Note: the PDK is modified. The flow below ran on ASAP7 with modified .lib files, in which the cells' delays, pin capacitances and power were randomly rescaled. The results are therefore not those of the original ASAP7. The other PDK files (.lef, .gds, wire RC) are unchanged.

===== src/rtl/modq3023_frame_accumulator_if.sv =====
// Residue stream in, frame-sum stream out, both valid/ready.
// The accumulator takes the slave side; the upstream reducer and downstream consumer take the master side.
interface modq3023_frame_accumulator_if #(
    parameter int W = 12
);
    logic [W-1:0] din_r;
    logic         din_valid;
    logic         din_ready;
    logic [W-1:0] dout_sum;
    logic         dout_valid;
    logic         dout_ready;

    modport master (
        output din_r,
        output din_valid,
        input  din_ready,
        input  dout_sum,
        input  dout_valid,
        output dout_ready
    );

    modport slave (
        input  din_r,
        input  din_valid,
        output din_ready,
        output dout_sum,
        output dout_valid,
        input  dout_ready
    );
endinterface


===== src/rtl/modq3023_frame_accumulator.sv =====
// Mod-Q frame accumulator: sums FRAME_LEN residues modulo Q, one per cycle,
// and presents one reduced sum per frame, held under output backpressure.
// Out-of-range residues (Q..2Q-1) are folded once and raise a sticky err.
module modq3023_frame_accumulator #(
    parameter int Q         = 3023,
    parameter int W         = 12,
    parameter int FRAME_LEN = 256,
    parameter int CW        = 8
) (
    input  logic clk,
    input  logic rst_n,
    input  logic clr,
    output logic err,
    modq3023_frame_accumulator_if.slave bus
);
    localparam int             LAST_I = FRAME_LEN - 1;
    localparam int             ONE_I  = 1;
    localparam logic [W-1:0]   Q_W    = Q[W-1:0];
    localparam logic [W:0]     Q_S    = Q[W:0];
    localparam logic [CW-1:0]  LAST   = LAST_I[CW-1:0];
    localparam logic [CW-1:0]  ONE    = ONE_I[CW-1:0];

    typedef enum logic {
        ACCUM = 1'b0,
        OUT   = 1'b1
    } state_t;

    state_t        state_reg, state_next;
    logic [W-1:0]  acc_reg;
    logic [W-1:0]  sum_reg;
    logic [CW-1:0] cnt_reg;
    logic          err_reg;

    logic          accept;
    logic          last_beat;
    logic          out_of_range;
    logic [W-1:0]  x;
    logic [W:0]    s;
    logic [W:0]    s_sub;
    logic [W-1:0]  acc_next;

    // Modular add: fold the input once (it is below 2Q), then fold the sum once.
    always_comb begin
        out_of_range = (bus.din_r >= Q_W);
        x            = out_of_range ? (bus.din_r - Q_W) : bus.din_r;
        s            = {1'b0, acc_reg} + {1'b0, x};
        s_sub        = s - Q_S;
        acc_next     = (s >= Q_S) ? s_sub[W-1:0] : s[W-1:0];
        last_beat    = (cnt_reg == LAST);
    end

    // State register.
    always_ff @(posedge clk or negedge rst_n) begin
        if (!rst_n) begin
            state_reg <= ACCUM;
        end else begin
            state_reg <= state_next;
        end
    end

    // Next state and handshake outputs; clr blocks input and returns to ACCUM.
    always_comb begin
        state_next     = state_reg;
        bus.din_ready  = 1'b0;
        bus.dout_valid = 1'b0;
        accept         = 1'b0;
        case (state_reg)
            ACCUM: begin
                bus.din_ready = !clr;
                accept        = bus.din_valid && !clr;
                if (accept && last_beat) begin
                    state_next = OUT;
                end
            end
            OUT: begin
                bus.dout_valid = 1'b1;
                if (bus.dout_ready) begin
                    state_next = ACCUM;
                end
            end
            default: state_next = ACCUM;
        endcase
        if (clr) begin
            state_next = ACCUM;
        end
    end

    // Accumulator, beat counter, result register and sticky error flag.
    always_ff @(posedge clk or negedge rst_n) begin
        if (!rst_n) begin
            acc_reg <= '0;
            cnt_reg <= '0;
            sum_reg <= '0;
            err_reg <= 1'b0;
        end else if (clr) begin
            acc_reg <= '0;
            cnt_reg <= '0;
            err_reg <= 1'b0;
        end else if (accept) begin
            if (out_of_range) begin
                err_reg <= 1'b1;
            end
            if (last_beat) begin
                sum_reg <= acc_next;
                acc_reg <= '0;
                cnt_reg <= '0;
            end else begin
                acc_reg <= acc_next;
                cnt_reg <= cnt_reg + ONE;
            end
        end
    end

    assign bus.dout_sum = sum_reg;
    assign err          = err_reg;
endmodule


===== src/flat_wrapper.sv =====
// flat-port wrapper written by rule: the top's interface ports become plain ports
module modq3023_frame_accumulator_flat 
#(
    parameter int Q         = 3023,
    parameter int W         = 12,
    parameter int FRAME_LEN = 256,
    parameter int CW        = 8
)
  (clk, rst_n, clr, err, bus_din_r, bus_din_valid, bus_din_ready, bus_dout_sum, bus_dout_valid, bus_dout_ready);
  modq3023_frame_accumulator_if #(.W(W)) bus_i ();
  input  logic clk;
  input  logic rst_n;
  input  logic clr;
  output logic err;
  input wire logic [$bits(bus_i.din_r)-1:0] bus_din_r;
  input wire logic [$bits(bus_i.din_valid)-1:0] bus_din_valid;
  output wire logic [$bits(bus_i.din_ready)-1:0] bus_din_ready;
  output wire logic [$bits(bus_i.dout_sum)-1:0] bus_dout_sum;
  output wire logic [$bits(bus_i.dout_valid)-1:0] bus_dout_valid;
  input wire logic [$bits(bus_i.dout_ready)-1:0] bus_dout_ready;
  assign bus_i.din_r = bus_din_r;
  assign bus_i.din_valid = bus_din_valid;
  assign bus_din_ready = bus_i.din_ready;
  assign bus_dout_sum = bus_i.dout_sum;
  assign bus_dout_valid = bus_i.dout_valid;
  assign bus_i.dout_ready = bus_dout_ready;
  modq3023_frame_accumulator #(.Q(Q), .W(W), .FRAME_LEN(FRAME_LEN), .CW(CW)) u_core (.clk(clk), .rst_n(rst_n), .clr(clr), .err(err), .bus(bus_i));
endmodule

===== config.mk =====
export PLATFORM = asap7
export DESIGN_NAME = modq3023_frame_accumulator_flat
export DESIGN_NICKNAME = d
export VERILOG_FILES = /design/src/rtl/modq3023_frame_accumulator_if.sv /design/src/rtl/modq3023_frame_accumulator.sv /design/src/flat_wrapper.sv
export SDC_FILE = /design/constraint.sdc
export NUM_CORES = 1
export LEC_CHECK = 0
export BUFFER_PORTS_ARGS = -buffer_cell BUFx2_ASAP7_75t_R
export CELL_PAD_IN_SITES_DETAIL_PLACEMENT = 0
export CELL_PAD_IN_SITES_GLOBAL_PLACEMENT = 1
export CORE_AREA = 1 1 9.6 16.1
export CORNER = WC
export DETAILED_ROUTE_END_ITERATION = 10
export DIE_AREA = 0 0 10.6 17.1
export HOLD_SLACK_MARGIN = 8.0
export PLACE_DENSITY_LB_ADDON = 0.1
export SLEW_MARGIN = 0
export SYNTH_ARGS = -nofsm -noshare
export SYNTH_HDL_FRONTEND = slang
export SYNTH_SLANG_ARGS = --single-unit
export WC_NLDM_LIB_FILES = /design/modified/asap7sc7p5t_AO_RVT_SS_nldm_211120.lib /design/modified/asap7sc7p5t_INVBUF_RVT_SS_nldm_220122.lib /design/modified/asap7sc7p5t_OA_RVT_SS_nldm_211120.lib /design/modified/asap7sc7p5t_SIMPLE_RVT_SS_nldm_211120.lib /design/modified/asap7sc7p5t_SEQ_RVT_SS_nldm_220123.lib

===== constraint.sdc =====
# times in ps, capacitances in fF
create_clock -name clk -period 770 [get_ports clk]
set_clock_uncertainty 10 [all_clocks]
set_input_delay 154 -clock clk [delete_from_list [all_inputs] [get_ports clk]]
set_output_delay 154 -clock clk [all_outputs]
set_load 1 [all_outputs]

===== asap7_excerpts/config.mk =====
# Excerpt of asap7/config.mk
# A value set with ?= is a default, which the design's own settings replace.
export DONT_USE_CELLS          = *x1p*_ASAP7* *xp*_ASAP7*
export DONT_USE_CELLS          += SDF* ICG*
export PLACE_DENSITY ?= 0.60
export MIN_ROUTING_LAYER       ?= M2
export MIN_CLK_ROUTING_LAYER   ?= M4
export MAX_ROUTING_LAYER       ?= M7

===== asap7_excerpts/tech.lef =====
# Excerpt of asap7/lef/asap7_tech_1x_201209.lef
LAYER M2
  TYPE ROUTING ;
  DIRECTION HORIZONTAL ;
  WIDTH 0.018 ;
  PITCH 0.045 0.036 ;
END M2
LAYER M3
  TYPE ROUTING ;
  DIRECTION VERTICAL ;
  PITCH 0.036 ;
  WIDTH 0.018 ;
END M3
LAYER M4
  TYPE ROUTING ;
  DIRECTION HORIZONTAL ;
  PITCH 0.048 ;
  WIDTH 0.024 ;
END M4
LAYER M5
  TYPE ROUTING ;
  DIRECTION VERTICAL ;
  PITCH 0.048 ;
  WIDTH 0.024 ;
END M5
LAYER M6
  TYPE ROUTING ;
  DIRECTION HORIZONTAL ;
  PITCH 0.064 ;
  WIDTH 0.032 ;
END M6
LAYER M7
  TYPE ROUTING ;
  DIRECTION VERTICAL ;
  PITCH 0.064 ;
  WIDTH 0.032 ;
  TYPE ROUTING ;
  DIRECTION VERTICAL ;
END M7
# Excerpt of asap7/lef/asap7sc7p5t_28_R_1x_220121a.lef
SITE asap7sc7p5t
  CLASS CORE ;
  SIZE 0.054 BY 0.270 ;
END asap7sc7p5t

===== asap7_excerpts/setRC.tcl =====
# Excerpt of asap7/setRC.tcl
# Resistance in kohm and capacitance in fF, per um of wire. Final timing uses extracted values instead.
set_layer_rc -layer M2 -resistance 4.62311E-02 -capacitance 1.84542E-01
set_layer_rc -layer M3 -resistance 3.63251E-02 -capacitance 1.53955E-01
set_layer_rc -layer M4 -resistance 2.03083E-02 -capacitance 1.89434E-01
set_layer_rc -layer M5 -resistance 1.93005E-02 -capacitance 1.71593E-01
set_layer_rc -layer M6 -resistance 1.18619E-02 -capacitance 1.76146E-01
set_layer_rc -layer M7 -resistance 1.25311E-02 -capacitance 1.47030E-01
set_wire_rc -signal -resistance 3.23151E-02 -capacitance 1.73323E-01
set_wire_rc -clock -resistance 5.13971E-02 -capacitance 1.44549E-01

===== asap7_excerpts/modified/cells.lib =====
/* Modified .lib (not the original ASAP7 values) */
/* An excerpt, not the whole library; the values are the modified ones that the flow read. Cells:
   for some kinds of gate, the type with the most total area after synthesis of run 1. Some cells of
   the worst setup path after layout of run 1 are included. Delay tables are given for some arcs of
   that path, cut to the rows and columns near its slews and loads. Where several tables fit an
   arc's edges, the slowest sets its delay; tables that set no delay on this path are left out.
   Further tables are examples, with their first few index points only. Units and nominal
   conditions, the same in each file, are given once. Everything else is left out. */
/* /design/modified/asap7sc7p5t_AO_RVT_SS_nldm_211120.lib (modified) */
library (asap7sc7p5t_AO_RVT_SS_nldm_211120) {
  delay_model : table_lookup;
  capacitive_load_unit (1,ff);
  leakage_power_unit : "1pW";
  time_unit : "1ps";
  voltage_unit : "1V";
  nom_voltage : 0.63;
  lu_table_template (delay_template_7x7_x1) {
    variable_1 : input_net_transition;
    variable_2 : total_output_net_capacitance;
  }
  cell (AO21x1_ASAP7_75t_R) {
    area : 0.08748;
    leakage_power () {
      value : 2824.16;
    }
    pin (Y) {
      direction : output;
      function : "(A1 * A2) + (B)";
      max_capacitance : 46.08;
    }
    pin (A1) {
      direction : input;
      capacitance : 0.421895;
    }
    pin (A2) {
      direction : input;
      capacitance : 0.433167;
    }
    pin (B) {
      direction : input;
      capacitance : 0.433896;
    }
  }
  cell (AO22x2_ASAP7_75t_R) {
    area : 0.1458;
    pin (Y) {
      direction : output;
      function : "(A1 * A2) + (B1 * B2)";
      max_capacitance : 92.16;
      timing () {
        related_pin : "A2";
        timing_sense : positive_unate;
        timing_type : combinational;
        when : "(A1 * !B1 * B2)";
        cell_fall (delay_template_7x7_x1) {
          index_1 ("10, 20, 40");
          index_2 ("2.88, 5.76, 11.52");
          values ( \
            "45.435, 54.1169, 69.1844", \
            "47.8408, 56.5253, 71.5974", \
            "52.6144, 61.267, 76.3405" \
          );
        }
      }
    }
    pin (A1) {
      direction : input;
      capacitance : 0.386084;
    }
    pin (A2) {
      direction : input;
      capacitance : 0.423766;
    }
    pin (B1) {
      direction : input;
      capacitance : 0.41354;
    }
    pin (B2) {
      direction : input;
      capacitance : 0.445679;
    }
  }
}
/* /design/modified/asap7sc7p5t_INVBUF_RVT_SS_nldm_220122.lib (modified) */
library (asap7sc7p5t_INVBUF_RVT_SS_nldm_211120) {
  lu_table_template (delay_template_7x7_x1) {
    variable_1 : input_net_transition;
    variable_2 : total_output_net_capacitance;
  }
  cell (BUFx2_ASAP7_75t_R) {
    area : 0.0729;
    leakage_power () {
      value : 4092.4;
    }
    pin (Y) {
      direction : output;
      function : "A";
      max_capacitance : 92.16;
    }
    pin (A) {
      direction : input;
      capacitance : 0.41533;
    }
  }
  cell (BUFx6f_ASAP7_75t_R) {
    area : 0.1458;
    pin (Y) {
      direction : output;
      function : "A";
      max_capacitance : 184.32;
      timing () {
        related_pin : "A";
        timing_sense : positive_unate;
        timing_type : combinational;
        cell_fall (delay_template_7x7_x1) {
          index_1 ("10, 20, 40");
          index_2 ("2.88, 5.76, 11.52");
          values ( \
            "26.8446, 30.3617, 36.2804", \
            "30.5367, 34.1241, 40.1084", \
            "37.8301, 41.442, 47.3949" \
          );
        }
      }
    }
    pin (A) {
      direction : input;
      capacitance : 0.917777;
    }
  }
  cell (INVx1_ASAP7_75t_R) {
    area : 0.04374;
    leakage_power () {
      value : 1555.75;
    }
    pin (Y) {
      direction : output;
      function : "!A";
      max_capacitance : 46.08;
      timing () {
        related_pin : "A";
        timing_sense : negative_unate;
        timing_type : combinational;
        cell_rise (delay_template_7x7_x1) {
          index_1 ("5, 10, 20");
          index_2 ("0.72, 1.44");
          values ( \
            "5.7629, 8.48151", \
            "6.78919, 9.52656", \
            "8.8218, 11.6167" \
          );
        }
      }
    }
    pin (A) {
      direction : input;
      capacitance : 0.497739;
    }
  }
}
/* /design/modified/asap7sc7p5t_OA_RVT_SS_nldm_211120.lib (modified) */
library (asap7sc7p5t_OA_RVT_SS_nldm_211120) {
  lu_table_template (delay_template_7x7_x1) {
    variable_1 : input_net_transition;
    variable_2 : total_output_net_capacitance;
  }
  power_lut_template (power_template_7x7_x1) {
    variable_1 : input_transition_time;
    variable_2 : total_output_net_capacitance;
  }
  cell (OA211x2_ASAP7_75t_R) {
    area : 0.11664;
    pin (Y) {
      direction : output;
      function : "(A1 * B * C) + (A2 * B * C)";
      max_capacitance : 92.16;
      timing () {
        related_pin : "A2";
        timing_sense : positive_unate;
        timing_type : combinational;
        cell_fall (delay_template_7x7_x1) {
          index_1 ("10, 20");
          index_2 ("1.44, 2.88");
          values ( \
            "48.5063, 54.4385", \
            "50.8792, 56.7974" \
          );
        }
      }
    }
    pin (A1) {
      direction : input;
      capacitance : 0.362014;
    }
    pin (A2) {
      direction : input;
      capacitance : 0.385122;
    }
    pin (B) {
      direction : input;
      capacitance : 0.291954;
    }
    pin (C) {
      direction : input;
      capacitance : 0.300125;
    }
  }
  cell (OA21x2_ASAP7_75t_R) {
    area : 0.10206;
    leakage_power () {
      value : 3518.91;
    }
    pin (Y) {
      direction : output;
      function : "(A1 * B) + (A2 * B)";
      max_capacitance : 92.16;
      internal_power () {
        related_pin : "B";
        when : "(!A1 * A2)";
        rise_power (power_template_7x7_x1) {
          index_1 ("5, 10");
          index_2 ("1.44, 2.88");
          values ( \
            "0.189963, 0.198307", \
            "0.187305, 0.195356" \
          );
        }
      }
    }
    pin (A1) {
      direction : input;
      capacitance : 0.410404;
    }
    pin (A2) {
      direction : input;
      capacitance : 0.434339;
    }
    pin (B) {
      direction : input;
      capacitance : 0.425286;
    }
  }
}
/* /design/modified/asap7sc7p5t_SIMPLE_RVT_SS_nldm_211120.lib (modified) */
library (asap7sc7p5t_SIMPLE_RVT_SS_nldm_211120) {
  lu_table_template (delay_template_7x7_x1) {
    variable_1 : input_net_transition;
    variable_2 : total_output_net_capacitance;
  }
  power_lut_template (power_template_7x7_x1) {
    variable_1 : input_transition_time;
    variable_2 : total_output_net_capacitance;
  }
  cell (AND2x2_ASAP7_75t_R) {
    area : 0.08748;
    leakage_power () {
      value : 3297.35;
    }
    pin (Y) {
      direction : output;
      function : "(A * B)";
      max_capacitance : 92.16;
      timing () {
        related_pin : "A";
        timing_sense : positive_unate;
        timing_type : combinational;
        cell_rise (delay_template_7x7_x1) {
          index_1 ("5, 10");
          index_2 ("1.44, 2.88, 5.76");
          values ( \
            "19.8321, 23.8087, 30.8126", \
            "20.8315, 24.8061, 31.8149" \
          );
        }
      }
    }
    pin (A) {
      direction : input;
      capacitance : 0.402746;
    }
    pin (B) {
      direction : input;
      capacitance : 0.441349;
    }
  }
  cell (MAJx2_ASAP7_75t_R) {
    area : 0.13122;
    leakage_power () {
      value : 3605.47;
    }
    pin (Y) {
      direction : output;
      function : "(A * B) + (A * C) + (B * C)";
      max_capacitance : 92.16;
      timing () {
        related_pin : "A";
        timing_sense : positive_unate;
        timing_type : combinational;
        cell_rise (delay_template_7x7_x1) {
          index_1 ("5, 10");
          index_2 ("1.44, 2.88, 5.76");
          values ( \
            "25.368, 30.0796, 38.2387", \
            "26.5883, 31.2868, 39.4558" \
          );
        }
      }
    }
    pin (A) {
      direction : input;
      capacitance : 0.55588;
    }
    pin (B) {
      direction : input;
      capacitance : 1.04623;
    }
    pin (C) {
      direction : input;
      capacitance : 0.882621;
    }
  }
  cell (NAND2x1_ASAP7_75t_R) {
    area : 0.08748;
    leakage_power () {
      value : 1285.07;
    }
    pin (Y) {
      direction : output;
      function : "(!A) + (!B)";
      max_capacitance : 46.08;
      timing () {
        related_pin : "A";
        timing_sense : negative_unate;
        timing_type : combinational;
        cell_rise (delay_template_7x7_x1) {
          index_1 ("5, 10");
          index_2 ("0.72, 1.44, 2.88");
          values ( \
            "10.5673, 13.9181, 20.4784", \
            "11.7281, 15.1076, 21.6952" \
          );
        }
      }
    }
    pin (A) {
      direction : input;
      capacitance : 0.721421;
    }
    pin (B) {
      direction : input;
      capacitance : 0.721066;
    }
  }
  cell (NOR2x1_ASAP7_75t_R) {
    area : 0.08748;
    leakage_power () {
      value : 2339.88;
    }
    pin (Y) {
      direction : output;
      function : "(!A * !B)";
      max_capacitance : 46.08;
      timing () {
        related_pin : "A";
        timing_sense : negative_unate;
        timing_type : combinational;
        cell_rise (delay_template_7x7_x1) {
          index_1 ("5, 10, 20");
          index_2 ("0.72, 1.44, 2.88");
          values ( \
            "7.80903, 10.4131, 15.5644", \
            "8.72301, 11.3464, 16.5188", \
            "10.3052, 12.9482, 18.1521" \
          );
        }
      }
    }
    pin (A) {
      direction : input;
      capacitance : 0.996617;
    }
    pin (B) {
      direction : input;
      capacitance : 1.01299;
    }
  }
  cell (OR2x2_ASAP7_75t_R) {
    area : 0.08748;
    pin (Y) {
      direction : output;
      function : "(A) + (B)";
      max_capacitance : 92.16;
      timing () {
        related_pin : "B";
        timing_sense : positive_unate;
        timing_type : combinational;
        cell_fall (delay_template_7x7_x1) {
          index_1 ("40, 80, 160");
          index_2 ("2.88, 5.76");
          values ( \
            "42.6947, 49.9757", \
            "51.3032, 58.8229", \
            "62.68, 70.4379" \
          );
        }
      }
    }
    pin (A) {
      direction : input;
      capacitance : 0.421;
    }
    pin (B) {
      direction : input;
      capacitance : 0.433271;
    }
  }
  cell (OR3x1_ASAP7_75t_R) {
    area : 0.08748;
    leakage_power () {
      value : 2331.38;
    }
    pin (Y) {
      direction : output;
      function : "(A) + (B) + (C)";
      max_capacitance : 46.08;
    }
    pin (A) {
      direction : input;
      capacitance : 0.488769;
    }
    pin (B) {
      direction : input;
      capacitance : 0.454704;
    }
    pin (C) {
      direction : input;
      capacitance : 0.455167;
    }
  }
  cell (TIEHIx1_ASAP7_75t_R) {
    area : 0.04374;
    leakage_power () {
      value : 1.51222;
    }
    pin (H) {
      direction : output;
      function : "1";
    }
  }
  cell (XNOR2x2_ASAP7_75t_R) {
    area : 0.16038;
    leakage_power () {
      value : 6166.32;
    }
    pin (Y) {
      direction : output;
      function : "(A * B) + (!A * !B)";
      max_capacitance : 92.16;
      timing () {
        related_pin : "A";
        timing_sense : positive_unate;
        timing_type : combinational;
        when : "B";
        cell_rise (delay_template_7x7_x1) {
          index_1 ("5, 10");
          index_2 ("1.44, 2.88, 5.76");
          values ( \
            "21.5914, 25.576, 32.4609", \
            "22.4874, 26.4735, 33.359" \
          );
        }
      }
      internal_power () {
        related_pin : "B";
        when : "!A";
        rise_power (power_template_7x7_x1) {
          index_1 ("5, 10, 20");
          index_2 ("1.44, 2.88, 5.76");
          values ( \
            "0.330202, 0.334913, 0.339473", \
            "0.32718, 0.331792, 0.33637", \
            "0.324199, 0.328838, 0.333439" \
          );
        }
      }
    }
    pin (A) {
      direction : input;
      capacitance : 0.974366;
    }
    pin (B) {
      direction : input;
      capacitance : 0.927494;
    }
  }
}
/* /design/modified/asap7sc7p5t_SEQ_RVT_SS_nldm_220123.lib (modified) */
library (asap7sc7p5t_SEQ_RVT_SS_nldm_220123) {
  lu_table_template (delay_template_7x7) {
    variable_1 : input_net_transition;
    variable_2 : total_output_net_capacitance;
  }
  power_lut_template (passive_power_template_7x1) {
    variable_1 : input_transition_time;
  }
  cell (DFFASRHQNx1_ASAP7_75t_R) {
    area : 0.37908;
    leakage_power () {
      value : 4765.22;
    }
    pin (QN) {
      direction : output;
      function : "IQN";
      max_capacitance : 46.08;
      timing () {
        related_pin : "CLK";
        timing_sense : non_unate;
        timing_type : rising_edge;
        cell_rise (delay_template_7x7) {
          index_1 ("5, 10");
          index_2 ("0.72, 1.44");
          values ( \
            "54.296, 60.1502", \
            "55.6222, 61.487" \
          );
        }
      }
    }
    pin (CLK) {
      direction : input;
      capacitance : 0.347186;
      internal_power () {
        when : "(!D * !RESETN * !SETN * !QN)";
        rise_power (passive_power_template_7x1) {
          index_1 ("5, 10");
          values ( \
            "0.258967, 0.257049" \
          );
        }
      }
    }
    pin (D) {
      direction : input;
      capacitance : 0.422249;
    }
    pin (RESETN) {
      direction : input;
      capacitance : 0.56322;
    }
    pin (SETN) {
      direction : input;
      capacitance : 0.821128;
    }
    ff (IQN,IQNN) {
      clear : "!SETN";
      clocked_on : "CLK";
      next_state : "!D";
      preset : "!RESETN";
    }
  }
}

The following results are with the modified .lib, not the original.
* The excerpt's cells in the synthesized netlist of run 1 *
cells by type
  library cell      number  total area (um^2)
  DFFASRHQNx1       34      12.889
  XNOR2x2           27      4.330
  OA21x2            32      3.266
  BUFx2             41      2.989
  NAND2x1           33      2.887
  AO21x1            24      2.100
  AND2x2            22      1.925
  INVx1             44      1.925
  OR3x1             21      1.837
  NOR2x1            15      1.312
  OR2x2             12      1.050
  OA211x2           6       0.700
  BUFx6f            4       0.583
  AO22x2            1       0.146
  MAJx2             1       0.131
  TIEHIx1           1       0.044
  other types (27)  123     16.665
  total             441     54.777

* Slew, load and delay along the final worst setup path of run 1 *
With extracted wires. A load is pins plus wire; the timer also models wire resistance, so a delay can differ from the table's value at that load.

start of the path
  path kind = input to register
  input arrival = 154.0 ps

arcs
  library cell  arc      edges         wire delay to the input (ps)  slew at the input (ps)  load (fF)  arc delay (ps)  output arrival (ps)
  BUFx2         A -> Y   fall -> fall  0.0                           0.1                     3.65       34.6            188.7
  BUFx6f        A -> Y   fall -> fall  0.4                           27.9                    5.01       35.9            224.9
  OR4x1         B -> Y   fall -> fall  0.5                           17.5                    1.46       52.9            278.3
  OA221x2       B1 -> Y  fall -> fall  0.1                           25.7                    5.47       65.0            343.4
  OR2x2         A -> Y   fall -> fall  1.0                           41.6                    0.49       35.0            379.4
  OA211x2       A2 -> Y  fall -> fall  0.0                           11.1                    0.61       45.3            424.8
  AO21x1        A1 -> Y  fall -> fall  0.0                           19.4                    1.47       38.1            462.9
  AO32x1        B1 -> Y  fall -> fall  0.1                           22.6                    1.50       52.1            515.2
  AO221x1       A2 -> Y  fall -> fall  0.1                           26.0                    1.20       52.4            567.7
  AO22x2        A2 -> Y  fall -> fall  0.1                           23.7                    5.87       57.2            625.0
  OR2x2         B -> Y   fall -> fall  1.3                           41.1                    4.62       47.0            673.3
  AO21x1        A2 -> Y  fall -> fall  0.6                           29.9                    0.79       35.6            709.5
  AO22x1        B1 -> Y  fall -> fall  0.1                           15.6                    0.85       40.7            750.3

at the end point
  arrival time = 750.4 ps
  required time = 834.3 ps
  slack = 83.9 ps

The following results are with the modified .lib, not the original.
==> impl_metrics.toml, run 1 <==
[detailed_routing]
antenna_left = 0
drt-vias-per-instance = 6.59
wl_per_cell_um = 1.93
wl_m2_um = 409
drc = 0
first_pass_iters = 3
initialDrtViolationCount = 51
route.final.wire_length_mm = 1.18
m4WireLength_um = 43
vias = 4032
m3_wirelength_um = 702

[final_layout]
final_cell_area_um2 = 62.1
nFillCells = 722
synthToLayoutAreaGrowth_pct = 13.4
final_nets = 518
layout-drive-gt1-share_pct = 40.6
fin_cells = 612
fin_util_pct = 49.0
n_antenna_cell = 0

[floorplanning]
ios = 32
die_area_um2 = 181
initial_utilization_pct = 43.2
die_h_um = 17.1
num_rows = 55
core_area_um2 = 127
die_w_um = 10.6

[worst_hold_path]
min_to = "u_core.err"
whs_path_depth = 2
min_path_type = "flip-flop to flip-flop"
worstHoldStart = "u_core.err"

[timing]
period_share_pct = 89.1
fin_tns_setup_ps = 0
tightest_slew_ps = 216
worst_slew_margin_rel_pct = 32.6
max_freq_ghz = 1.46
fin_crit_ps = 686
rsz0062_at_grt = "false"
slew_viol_final = 0
setup_viol = 0
hold_violations = 0

[cts]
cts_setup_buffers = 0
cts_made_buffers = 5
clk_path_buf_depth = 2
clk_latency_ps = 82
ctsResizeCount = 0
cts.sinks = 34
cts_root_buf = "BUFx4"
hold_buffers = 0
path_clk_slew_ps = 30
h-tree-depth = 2
cts_tree = "done"

[placed_design]
gp_congestion = 0.570
port_buffers = 31
dp_cells = 604
place_area_um2 = 61.1
hpwl_um = 945

[synth]
ys_ff_latch = 34
synth_area_um2 = 54.8
avgSynthCellArea_um2 = 0.124
synth_cell_type_count = 43
ys_warn_count = 1
seq_area_frac_synth_pct = 23.5
yosys_most_used_dff = "DFFASRHQNx1"
async_reset_ff_share_pct = 100
syn-instance-count = 441

[critical_path]
worstSetupPathDepth = 13
critPathTopFamily = "compound AO/OA/AOI/OAI gates"
worstReg2RegEnd = "u_core.bus.dout_sum[1]"
rrSetupSlack_ps = 120
worstPathRequired_ps = 834
crit_arrival_ps = 750
slowest_delay_ps = 65
r2r_cells = 12
cp_cell_sequence = "BUFx2 -> BUFx6f -> OR4x1 -> OA221x2 -> OR2x2 -> OA211x2 -> AO21x1 -> AO32x1 -> AO221x1 -> AO22x2 -> OR2x2 -> AO21x1 -> AO22x1"
startpoint_type = "input pin"
timing.rr.start = "u_core.acc_reg[4]"
critPathKind = "input pin to flip-flop"
critPathBufInv = 2
cp_max_fo = 10
endpoint_kind = "flip-flop"
cp_slowest_cell = "OA221x2"

[power_and_ir_drop]
leakage_nw = 1120
p_total_mw = 0.265
vdd_ir_drop_max_mv = 1.11
power_density_nw_per_um2 = 4270

[global_route]
grt_max_degree = 35
first_global_vias = 4003
grt_pass1_wl_mm = 1.90
overflow = 0
grt_use_total_pct = 8.06

[job]
maxCapViolations = 0

[run_status]
outcome = "finished clean"
==> layer usage <==
layer	vias to the layer above	global-route usage, %	part of all wire [%]
M1	1610	-	-
M2	2266	15.2	35
M3	132	19.8	59
M4	24	1.28	3.6
M5	0	2.06	2.1
M6	0	0	0
M7	-	0	0
==> cell families (layout without fill, tap and decap cells) <==
logic type | Yosys count | in the layout | synth area share [%]
XOR/XNOR | 40 | 40 | 11.8
other | 1 | 34 | 0.0799
AND/OR/NAND/NOR | 148 | 148 | 25.8
buffers and inverters | 94 | 122 | 11.2
adder cells (fa/ha/maj) | 1 | 1 | 0.240
AO/OA/AOI/OAI | 123 | 123 | 27.4
flip-flops | 34 | 34 | 23.5
==> cells in the mapped netlist (2+ instances only) <==
library cell | n | share of area, %
AND2x2 | 22 | 3.5
AND3x1 | 12 | 1.9
AND4x1 | 9 | 1.7
AND5x1 | 4 | 0.85
AO21x1 | 24 | 3.8
AO221x1 | 5 | 1.3
AO31x2 | 3 | 1.3
AO32x1 | 15 | 3.2
AOI211x1 | 5 | 1.6
AOI21x1 | 5 | 1.1
AOI22x1 | 4 | 1.1
BUFx2 | 41 | 5.5
BUFx3 | 3 | 0.48
BUFx6f | 4 | 1.1
DFFASRHQNx1 | 34 | 24
INVx1 | 44 | 3.5
NAND2x1 | 33 | 5.3
NAND3x1 | 5 | 1.5
NOR2x1 | 15 | 2.4
NOR3x1 | 2 | 0.59
OA211x2 | 6 | 1.3
OA21x2 | 32 | 6.0
OA221x2 | 5 | 2.1
OA31x2 | 2 | 0.80
OAI21x1 | 12 | 2.6
OR2x2 | 12 | 1.9
OR3x1 | 21 | 3.4
OR4x1 | 9 | 1.7
OR5x1 | 2 | 0.43
XNOR2x1 | 2 | 0.64
XNOR2x2 | 27 | 7.9
XOR2x2 | 11 | 3.2
==> metrics by stage <==
| stage | hold slack, ps | setup WS (ps) |
|---|---|---|
| finish | 62.9 | 83.9 |
| global route | 66.1 | 69.6 |
| CTS | 64.3 | 86.1 |
| detailed placement | 64.0 | -2.03 |
| global placement | 62.5 | 3.17 |
| floorplan | 63.0 | -33.7 |
==> report_power, final <==
part           switching [mW]  internal [mW]  leakage [nW]  total [mW]
Clock                  0.0120         0.0243          39.4      0.0364
Combinational          0.0745         0.0999           992       0.175
Sequential            0.00609         0.0474          94.0      0.0536
Total                  0.0926          0.172          1120       0.265
==> tightest hold or removal path: stages (launching register included) <==
cell,delay [ps]
DFFASRHQNx1,57
INVx1,7
AO32x1,27
==> worst max path at each step <==
stage                 startpoint                endpoint  slack, ps
global placement    bus_din_r[4]       u_core.acc_reg[8]          3
floorplan           bus_din_r[2]       u_core.acc_reg[1]        -34
global route        bus_din_r[8]  u_core.bus.dout_sum[1]         70
CTS                 bus_din_r[8]       u_core.acc_reg[1]         86
detailed placement  bus_din_r[8]       u_core.acc_reg[1]         -2
finish              bus_din_r[4]  u_core.bus.dout_sum[1]         84
==> placed cells by master (no fill, tap or decap), types with 11 or more instances in the layout <==
cell type     n
AND3x1       12
XNOR2x2      27
XOR2x2       11
OAI21x1      12
AO32x1       15
INVx1        44
NOR2x1       15
DFFASRHQNx1  34
TIEHIx1      34
BUFx3        36
AO21x1       24
NAND2x1      33
OR2x2        12
AND2x2       22
OR3x1        21
OA21x2       32
BUFx2        31
==> final cells by class <==
| type | instances | area, µm² | area share [%] |
|---|---|---|---|
| clock buffer | 8 | 1.04 | 1.67 |
| multi-input combinational | 312 | 35.7 | 57.5 |
| timing repair buffer | 70 | 5.85 | 9.42 |
| sequential | 34 | 12.9 | 20.8 |
| inverter | 44 | 1.92 | 3.10 |
| tap | 110 | 3.21 | 5.17 |
| tie | 34 | 1.49 | 2.39 |
Note: power is estimated with default switching activity, not from simulation.
==> run 2, diff against run 1 <==
Settings changed: CORE_AREA 1 1 9.6 16.1 to 1 1 10 16.8, DIE_AREA 0 0 10.6 17.1 to 0 0 11 17.8, MAX_ROUTING_LAYER set to M5, REMOVE_ABC_BUFFERS set to 1.
The following results are with the modified .lib, not the original.
==> run 2 against run 1 <==
Compared with the run above: register-to-register slack better by 2 ps; worst hold slack gained 1.4 ps; critical path depth did not move; die area rose by 8.0%; non-clock buffer count up 6; power is 3.8% lower; via count increased by 1.9%; design area grew 0.66%; first-iteration DRC count is 16% higher; core utilization fell by 4.5 points; sequential power is essentially flat; global-route usage is 1.9 points higher.
==> impl_metrics.toml, run 2 (synthesized netlist as in run 1, its figures left out) <==
[run_status]
outcome = "finished clean"

[critical_path]
endpoint_kind = "flip-flop"
slowest_delay_ps = 69
critPathBufInv = 1
cp_slowest_cell = "OA221x2"
cp_cell_sequence = "BUFx2 -> AND4x2 -> OR4x1 -> OA221x2 -> OR2x2 -> OA211x2 -> AO21x1 -> AO32x1 -> AO221x1 -> AO22x2 -> OR2x2 -> AO21x1 -> AO32x1"
startpoint_type = "input pin"
critPathKind = "input pin to flip-flop"
crit_arrival_ps = 766
worstPathRequired_ps = 837
timing.rr.start = "u_core.acc_reg[4]"
worstReg2RegEnd = "u_core.bus.dout_sum[1]"
cp_max_fo = 10
worstSetupPathDepth = 13
critPathTopFamily = "compound AO/OA/AOI/OAI gates"
r2r_cells = 12
rrSetupSlack_ps = 121

[timing]
fin_tns_setup_ps = 0
max_freq_ghz = 1.43
setup_viol = 0
worst_slew_margin_rel_pct = 34.6
period_share_pct = 90.8
hold_violations = 0
fin_crit_ps = 699
slew_viol_final = 0
tightest_slew_ps = 209
rsz0062_at_grt = "false"
holdWs_ps = 64.3

[final_layout]
most-common-layout-cells = "INVx1 (44), BUFx3 (41), DFFASRHQNx1 (34), TIEHIx1 (34), NAND2x1 (33)"
final_cell_area_um2 = 62.5
final_nets = 524
fin_util_pct = 44.5
n_antenna_cell = 0
layout-drive-gt1-share_pct = 41.1
nFillCells = 781
layout_commonest_cell = "INVx1"
synthToLayoutAreaGrowth_pct = 14.1

[floorplanning]
die_w_um = 11
num_rows = 58
core_area_um2 = 140
ios = 32
die_area_um2 = 196
initial_utilization_pct = 39.0
die_h_um = 17.8

[power_and_ir_drop]
power_density_nw_per_um2 = 4090
leakage_nw = 1140
vdd_ir_drop_max_mv = 1.06
p_total_mw = 0.255

[global_route]
first_global_vias = 4006
grt_pass1_wl_mm = 1.95
grt_max_degree = 35
grt_use_total_pct = 9.93
overflow = 0

[detailed_routing]
vias = 4110
drc = 0
antenna_left = 0
wl_m2_um = 450
first_pass_iters = 4
initialDrtViolationCount = 59
m3_wirelength_um = 699
route.final.wire_length_mm = 1.23
drt-vias-per-instance = 6.61
m4WireLength_um = 45
wl_per_cell_um = 1.97

[cts]
clk_path_buf_depth = 2
h-tree-depth = 2
path_clk_slew_ps = 29
cts_setup_buffers = 0
cts.sinks = 34
cts_root_buf = "BUFx4"
cts_tree = "done"
ctsResizeCount = 0
cts_made_buffers = 5
clk_latency_ps = 82
hold_buffers = 0

[placed_design]
place_area_um2 = 61.8
hpwl_um = 992
gp_congestion = 0.585
port_buffers = 31

[worst_hold_path]
worstHoldStart = "u_core.err"
min_path_type = "flip-flop to flip-flop"
min_to = "u_core.err"
whs_path_depth = 2

[job]
maxCapViolations = 0
run 2: per-layer routing:
layer  part of all wire, %  GRT usage, %  up-vias
M7                       0             -        -
M6                       0             -        0
M5                     2.4          2.08        0
M4                     3.7         0.899       23
M3                      57          18.2      140
M2                      37          15.2     2328
M1                       -             -     1619
run 2: cell type report:
type | count | area, µm² | share of cell area, %
clock buffers | 6 | 0.685 | 1.10
inverters | 44 | 1.92 | 3.08
multi-input cells | 312 | 35.7 | 57.1
flip-flops and latches | 34 | 12.9 | 20.6
well taps | 116 | 3.38 | 5.41
tie cells | 34 | 1.49 | 2.38
repair buffers | 76 | 6.43 | 10.3
run 2: per-stage QoR:
step | cells | setup WS (ps)
finish | 622 | 71.0
CTS | 622 | 77.5
global route | 622 | 64.7
global placement | 616 | -5.38
floorplan | 424 | 38.7
detailed placement | 616 | -10.3
run 2: worst max-delay path by stage:
| stage | slack, ps | to | from |
|---|---|---|---|
| finish | 71 | u_core.acc_reg[1] | bus_din_r[2] |
| global route | 65 | u_core.bus.dout_sum[1] | bus_din_r[4] |
| CTS | 77 | u_core.acc_reg[1] | bus_din_r[2] |
| detailed placement | -10 | u_core.acc_reg[1] | bus_din_r[2] |
| global placement | -5 | u_core.acc_reg[7] | bus_din_r[2] |
| floorplan | 39 | u_core.acc_reg[1] | bus_din_r[7] |
run 2: worst register-to-register path, stage delays in order (launching register included):
cell         delay (ps)
DFFASRHQNx1          86
OR2x2                40
OR5x1                66
OA21x2               32
AOI22x1              42
OA31x2               57
AND3x1               31
AO32x1               47
AO221x1              52
AO22x2               54
OR2x2                45
AO21x1               32
AO22x1               33
run 2: where the power goes:
part	leakage [nW]	internal, mW	switching (mW)	total (mW)
clock	25.1	0.0158	0.0113	0.0271
sequential	94.0	0.0474	0.00605	0.0536
combinational	1020	0.0993	0.0743	0.175
==> run 3, diff against run 2 <==
Settings changed: PLACE_DENSITY set to 0.74, PLACE_DENSITY_LB_ADDON 0.1 to not set, SLEW_MARGIN 0 to 40.
The following results are with the modified .lib, not the original.
==> run 3 against run 2 <==
Compared with the run above: worst setup slack better by 5.4 ps; final cell count down 1.3%; design area down 1.3%; core utilization down 0.59 points; maximum frequency up 0.78%; count of clock-buffer cells in the layout down 1; global-route usage down 0.19 points; register-to-register slack worse by 7 ps; non-clock buffer count down 10; highest routed layer unchanged.
==> impl_metrics.toml, run 3 (synthesized netlist as in run 1, its figures left out) <==
[detailed_routing]
vias = 4111
initialDrtViolationCount = 97
antenna_left = 0
drt-vias-per-instance = 6.70
wl_per_cell_um = 1.97
drc = 0
first_pass_iters = 4
route.final.wire_length_mm = 1.21

[power_and_ir_drop]
power_density_nw_per_um2 = 4110
leakage_nw = 1100
vdd_ir_drop_max_mv = 1.22
p_total_mw = 0.253

[critical_path]
startpoint_type = "input pin"
endpoint_kind = "flip-flop"
critPathBufInv = 1
critPathTopFamily = "compound AO/OA/AOI/OAI gates"
cp_cell_sequence = "BUFx2 -> AND4x2 -> OR4x1 -> OA221x2 -> OR2x2 -> OA211x2 -> AO21x1 -> AO32x1 -> AO221x1 -> AO22x2 -> OR2x2 -> AO21x1 -> AO32x1"
worstPathRequired_ps = 835
crit_arrival_ps = 759
timing.rr.start = "u_core.acc_reg[4]"
startpoint = "bus_din_r[2]"
slowest_delay_ps = 64
cp_slowest_cell = "OA221x2"
cp_max_fo = 11
critPathKind = "input pin to flip-flop"

[floorplanning]
initial_utilization_pct = 39.0
num_rows = 58
die_area_um2 = 196
ios = 32
die_h_um = 17.8
core_area_um2 = 140
die_w_um = 11

[timing]
hold_violations = 0
worst_slew_margin_rel_pct = 56.0
fin_tns_setup_ps = 0
tightest_slew_ps = 141
period_share_pct = 90.1
rsz0062_at_grt = "false"
slew_viol_final = 0
setup_ws_ps = 76.4
setup_viol = 0
holdWs_ps = 63.2
fin_crit_ps = 694
max_freq_ghz = 1.44

[placed_design]
dp_cells = 604
port_buffers = 31
hpwl_um = 976
dp_slack_ps = 1.66
place_area_um2 = 60.7
gp_congestion = 0.642

[worst_hold_path]
min_path_type = "flip-flop to flip-flop"
worstHoldStart = "u_core.err"

[cts]
cts_tree = "done"
path_clk_slew_ps = 33
hold_buffers = 0
clk_latency_ps = 82
h-tree-depth = 2
cts_setup_buffers = 0
cts.sinks = 34
clk_path_buf_depth = 2
ctsResizeCount = 0
cts_made_buffers = 5
cts_root_buf = "BUFx4"

[final_layout]
most-common-layout-cells = "INVx1 (44), DFFASRHQNx1 (34), TIEHIx1 (34)"
layout-drive-gt1-share_pct = 40.2
n_antenna_cell = 0
fin_util_pct = 43.9
final_cell_area_um2 = 61.7
fin_cells = 614
final_nets = 514
synthToLayoutAreaGrowth_pct = 12.6
layout_commonest_cell = "INVx1"

[global_route]
grt_use_total_pct = 9.74
grt_max_degree = 35
first_global_vias = 3976
grt_pass1_wl_mm = 1.92
overflow = 0

[run_status]
outcome = "finished clean"

[job]
maxCapViolations = 0
run 3: area by class of cell:
| class | instances | area [µm²] |
|---|---|---|
| fill | 761 | 78.7 |
| tie | 34 | 1.49 |
| sequential | 34 | 12.9 |
| inverter | 44 | 1.92 |
| clock buffer | 5 | 0.510 |
| timing repair buffer | 66 | 5.54 |
| clock inverter | 3 | 0.233 |
| multi-input combinational | 312 | 35.7 |
| tap | 116 | 3.38 |
run 3: routing by layer:
layer	part of all wire (%)	up-vias	wire length (µm)	GRT usage, %
M5	4.1	0	50	2.31
M2	31	2297	374	13.2
M6	0	0	0	-
M7	0	-	0	-
M3	60	169	727	18.9
M1	-	1602	-	-
M4	4.6	43	55	1.14
run 3: worst reg2reg max path: cells and delay by family (launching register included):
kind | cells | stage delay (ps)
flip-flops | 1 | 88
AND/OR/NAND/NOR | 4 | 183
AO/OA/AOI/OAI | 8 | 355
run 3: report_power, final:
group	switching (mW)	internal, mW	total, mW
logic	0.0753	0.0967	0.173
clock network	0.0130	0.0132	0.0262
registers	0.00678	0.0474	0.0542
total	0.0950	0.157	0.253
run 3: worst paths after layout:
kind / endpoint / slack, ps / cells past startpoint
worst min register to register: u_core.err / 63 / 2
max in group asynchronous: u_core.acc_reg[5] / 626 / 1
worst max-delay path: u_core.acc_reg[1] / 76 / 13
worst max register to register: u_core.acc_reg[1] / 114 / 12
worst min-delay path: u_core.err / 63 / 2
min in group asynchronous: u_core.cnt_reg[0] / 93 / 1
